**src/rtl/register_file_32x32_pkg.sv**
```systemverilog
// Shared constants and types for the MIPS general-purpose register file.
package register_file_32x32_pkg;

    // Datapath word width and register index width.
    localparam int unsigned DATA_W = 32;
    localparam int unsigned ADDR_W = 5;

    // Number of architectural registers addressed by ADDR_W.
    localparam int unsigned NUM_REGS = 1 << ADDR_W;

    // Named MIPS register indices.
    localparam logic [ADDR_W-1:0] REG_ZERO = 5'd0;
    localparam logic [ADDR_W-1:0] REG_SP   = 5'd29;
    localparam logic [ADDR_W-1:0] REG_RA   = 5'd31;

    typedef logic [DATA_W-1:0] word_t;
    typedef logic [ADDR_W-1:0] reg_idx_t;

    // True when a write-port request actually targets architectural storage.
    function automatic logic write_is_live(
        input logic     reg_write,
        input logic     reset,
        input reg_idx_t write_reg
    );
        return reg_write && !reset && (write_reg != REG_ZERO);
    endfunction

endpackage : register_file_32x32_pkg

```
**src/rtl/register_file_32x32_register_word.sv**
```systemverilog
// One storage word of the register file: synchronous reset, load enable.
module register_word #(
    parameter int unsigned DATA_W = 32
) (
    input  logic              clk,
    input  logic              reset,
    input  logic              load_i,
    input  logic [DATA_W-1:0] d_i,
    output logic [DATA_W-1:0] q_o
);

    logic [DATA_W-1:0] data_q;
    logic [DATA_W-1:0] data_d;

    // Next-state: take the new word when loaded, otherwise hold.
    always_comb begin
        data_d = data_q;
        if (load_i) begin
            data_d = d_i;
        end
    end

    // State register with synchronous active-high clear.
    always_ff @(posedge clk) begin
        if (reset) begin
            data_q <= '0;
        end else begin
            data_q <= data_d;
        end
    end

    assign q_o = data_q;

endmodule : register_word

```
**src/rtl/register_file_32x32.sv**
```systemverilog
// 32 x 32-bit MIPS register file: one synchronous write port, two
// combinational read ports, $0 hardwired to zero, write-to-read forwarding.
module register_file_32x32 #(
    parameter int unsigned DATA_W = register_file_32x32_pkg::DATA_W,
    parameter int unsigned ADDR_W = register_file_32x32_pkg::ADDR_W
) (
    input  logic              clk,
    input  logic              reset,
    input  logic              reg_write,
    input  logic [ADDR_W-1:0] write_reg,
    input  logic [DATA_W-1:0] write_data,
    input  logic [ADDR_W-1:0] read_reg1,
    input  logic [ADDR_W-1:0] read_reg2,
    output logic [DATA_W-1:0] read_data1,
    output logic [DATA_W-1:0] read_data2
);

    import register_file_32x32_pkg::*;

    localparam int unsigned DEPTH = 1 << ADDR_W;

    // Write strobes and stored words exist only for indices 1..DEPTH-1;
    // register 0 has no storage at all.
    logic [DEPTH-1:1]  wr_en;
    logic [DATA_W-1:0] word_q [1:DEPTH-1];

    logic              wr_live;
    logic [DATA_W-1:0] stored1;
    logic [DATA_W-1:0] stored2;
    logic              fwd1;
    logic              fwd2;

    assign wr_live = write_is_live(reg_write, reset, write_reg);

    // Write decoder: one-hot strobe for the addressed non-zero register.
    always_comb begin
        wr_en = '0;
        for (int unsigned i = 1; i < DEPTH; i++) begin
            wr_en[i] = wr_live && (write_reg == ADDR_W'(i));
        end
    end

    for (genvar g = 1; g < DEPTH; g++) begin : g_word
        register_word #(
            .DATA_W(DATA_W)
        ) u_word (
            .clk    (clk),
            .reset  (reset),
            .load_i (wr_en[g]),
            .d_i    (write_data),
            .q_o    (word_q[g])
        );
    end

    // Read port 1 storage mux; index 0 falls through to zero.
    always_comb begin
        stored1 = '0;
        for (int unsigned i = 1; i < DEPTH; i++) begin
            if (read_reg1 == ADDR_W'(i)) begin
                stored1 = word_q[i];
            end
        end
    end

    // Read port 2 storage mux; index 0 falls through to zero.
    always_comb begin
        stored2 = '0;
        for (int unsigned i = 1; i < DEPTH; i++) begin
            if (read_reg2 == ADDR_W'(i)) begin
                stored2 = word_q[i];
            end
        end
    end

    // Forwarding compare: wr_live already excludes reset and index 0, so a
    // read of $0 or a read during reset never sees the write-port word.
    always_comb begin
        fwd1 = wr_live && (read_reg1 == write_reg);
        fwd2 = wr_live && (read_reg2 == write_reg);
    end

    // Output override mux: same-cycle write data beats stored contents.
    always_comb begin
        read_data1 = fwd1 ? write_data : stored1;
        read_data2 = fwd2 ? write_data : stored2;
    end

endmodule : register_file_32x32

```
**config.mk**
```make
export PLATFORM = asap7
export DESIGN_NAME = register_file_32x32
export DESIGN_NICKNAME = d
export VERILOG_FILES = /design/src/rtl/register_file_32x32_pkg.sv /design/src/rtl/register_file_32x32_register_word.sv /design/src/rtl/register_file_32x32.sv
export SDC_FILE = /design/constraint.sdc
export NUM_CORES = 2
export LEC_CHECK = 0
export BUFFER_PORTS_ARGS = -buffer_cell BUFx2_ASAP7_75t_R
export CAP_MARGIN = 20
export CORE_MARGIN = 0.5
export CORE_UTILIZATION = 30
export CORNER = TC
export CTS_BUF_LIST = BUFx2_ASAP7_75t_R
export CTS_CLUSTER_DIAMETER = 15
export DETAILED_ROUTE_END_ITERATION = 10
export MAX_ROUTING_LAYER = M5
export PLACE_DENSITY = 0.46
export SYNTH_ARGS = -nofsm -noshare
export SYNTH_HDL_FRONTEND = slang
export SYNTH_SLANG_ARGS = --single-unit
```
**constraint.sdc**
```tcl
# times in ps, capacitances in fF
create_clock -name clk -period 610 [get_ports clk]
set_clock_uncertainty 20 [all_clocks]
set_input_delay 30.5 -clock clk [delete_from_list [all_inputs] [get_ports clk]]
set_output_delay 30.5 -clock clk [all_outputs]
set_load 0.5 [all_outputs]
```
==> key figures <==
Worst hold path
  • Hold Path Class: input pin to register

Pwr
  • Power Total: 3.62 mW
  • Pwr Density: 4320 mW/mm2
  • Leak Pwr: 868 nW
  • VDD IR max: 0.000944 V

Clocking
  • Clk root buf: BUFx2
  • CTS H-Tree Depth: 4
  • CTS tree: done
  • Clk Latency, worst-skew pair: 159 ps
  • Clock sinks: 992
  • Deepest clock path buffer count: 4
  • Clock transition at path regs: 27 ps
  • Total CTS buffers: 190

GRT
  • Pin count of the biggest net entering global routing: 172
  • Gr ovfl total: 0
  • Vias in the first global route: 53.2k
  • First-pass GRT wire length: 37.9 mm
  • Global Route Usage Sum: 15.0%

Cells and area
  • Most common cell after layout, fill and taps aside: OA211x2
  • Final nets: 6030
  • Footprint of the multi-input gates: 450 um2
  • Fill count: 12.0k
  • N_diodes: 0
  • Area Growth Syn to Fin: 5.66%
  • Max reg flops: 992
  • Share of cells above drive strength 1: 51.5%
  • Commonest cells after routing, fill and taps aside: OA211x2 (1234), NAND2x1 (1109), DFFHQNx1 (992), BUFx2 (557), OA21x2 (394)
  • Post-route insts no fill: 6669
  • Sequential cell area: 289 um2
  • Core Util, Final: 31.8%

Floorplan
  • Die area: 0.00274 mm2
  • Starting Density: 30.1%
  • Die H: 52.4 um
  • Core ar.: 0.00263 mm2
  • Die W: 52.4 um
  • I/O pin total: 114
  • Row Count: 190

Placed design
  • Placement Setup Slack: 5.02 ps
  • # placed instances: 6051
  • Port bufs: 113
  • RD Place Congestion: 0.643
  • HPWL after DPL: 18.0 mm

Timing
  • Worst setup margin: -21.0 ps
  • Slew Viols, Final: 0
  • Final setup viols: 14
  • Slew headroom: 13.1%
  • Worst hold margin: 17.1 ps
  • Final hold viol count: 0
  • RSZ-0062 raised after global routing: true
  • Final period util: 103%
  • Fin crit period: 631 ps
  • Fmax: 1580 MHz
  • Worst-Margin Slew: 278 ps

Logic synthesis
  • Avg Inst Size Synth: 0.135 um2
  • Top cell type's share of synthesized area: 36.5%
  • Sequential fraction of the synthesis area: 36.5%
  • Mapped Area: 792 um2
  • Ys Warns: 1
  • Syn Nets: 5905
  • Yosys top cell by area: DFFHQNx1
  • Register bit total from synthesis: 992
  • Netlist cell types: 36
  • Cells after Synth: 5855
  • Top post-synthesis cells by area: DFFHQNx1 (37%), OA211x2 (18%), NAND2x1 (12%)

Critical path
  • Type of destination of the critical path: output port
  • Startpoint type of the worst setup path: register
  • Worst setup path class: register to output port
  • Worst EP arrival: 580 ps
  • Crit path max fanout: 2
  • Worst Path Required: 560 ps

Run status
  • Failing checks: negative setup slack
  • Status: complete, but fails checks

Route
  • Total Wirelength: 27.6 mm
  • # DRC: 0
  • WL/cell: 4.14 um
  • Router iterations before antenna repair: 5
  • Vias/cell: 9.78
  • Final ANT Viol Nets: 0
  • Initial DRC count: 1889
  • Vias: 65.2k

Flow run
  • Max cap viols: 0
[synthesized netlist by cell type]
master / number
BUFx3: 14
AND4x1: 27
BUFx2: 686
AND2x2: 44
OA221x2: 8
AO222x2: 64
OR2x2: 52
AND5x1: 3
OR3x1: 66
AOI211x1: 23
AOI21x1: 14
OR5x1: 9
AO211x2: 3
OR4x1: 61
OA222x2: 120
NOR2x1: 55
BUFx6f: 4
INVx2: 3
NOR3x1: 1
AO32x1: 32
OR3x2: 4
AO22x1: 19
OA21x2: 394
NAND2x1: 1109
AO221x1: 91
XOR2x2: 10
INVx1: 18
OAI21x1: 13
AO21x1: 268
OA211x2: 1234
OA22x2: 248
DFFHQNx1: 992
NAND3x1: 1
AND3x1: 137
OAI22x1: 25
BUFx4f: 3
[what timing repair did]
action | in CTS | in global routing
hold buffers | 208 | 17
setup buffers | 68 | 17
setup endpoints to repair | 52 | 62
hold endpoints to repair | 992 | 73
pin swaps | 72 | 91
resized for setup | 48 | 21
[final cells by class]
cell class	count	share of cell area (%)
clock buffer	280	2.44
tap	572	1.99
sequential	992	34.6
clock inverter	29	0.204
inverter	21	0.120
multi-input combinational	4135	53.8
timing repair buffer	640	6.91
[routing by layer]
metal | GRT usage (%) | vias to the layer above | wire length [um]
M1 | - | 22500 | -
M2 | 29.5 | 38000 | 11800
M3 | 21.1 | 4265 | 12200
M4 | 4.20 | 441 | 3050
M5 | 1.69 | 0 | 537
M6 | - | 0 | 0
M7 | - | - | 0
[worst paths after layout]
kind	end	cells after the start	slack, ps	start
hold / removal	g_word[4].u_word.q_o[27]	7	17	write_data[27]
hold reg to reg	g_word[10].u_word.q_o[27]	2	65	g_word[10].u_word.q_o[27]
setup / recovery	read_data1[20]	11	-21	g_word[9].u_word.q_o[20]
setup reg to reg	g_word[1].u_word.q_o[25]	5	415	g_word[1].u_word.q_o[25]
[through the flow]
step	setup TNS (ps)	cell area (um2)
2_1_floorplan	0	792
3_3_place_gp	0	789
3_5_place_dp	0	789
4_1_cts	-439	833
5_1_grt	-1406	837
6_report	-114	837
[worst max-delay path, stage by stage, from the launching register on]
cell and delay [ps]:
DFFHQNx1 60, AND3x1 23, OR4x1 45, AO21x1 31, OA211x2 39, OA21x2 26, OA211x2 36, AO222x2 44
AO222x2 44, AOI211x1 22, OA21x2 32, BUFx3 16
[logic make-up (layout without fill, tap and decap cells)]
group / after synthesis / count (layout) / synth area share [%]
compound gates: 2556 / 2556 / 39.0
xor+xnor: 10 / 10 / 0.203
buf+inv: 728 / 970 / 6.71
flops: 992 / 992 / 36.5
simple gates: 1569 / 1569 / 17.6
[power breakdown]
part	switching, mW	internal [mW]
registers	0.0139	1.93
logic	0.247	0.201
clock network	0.760	0.462
total	1.02	2.60
No activity file was read; power rests on OpenSTA's default activity.
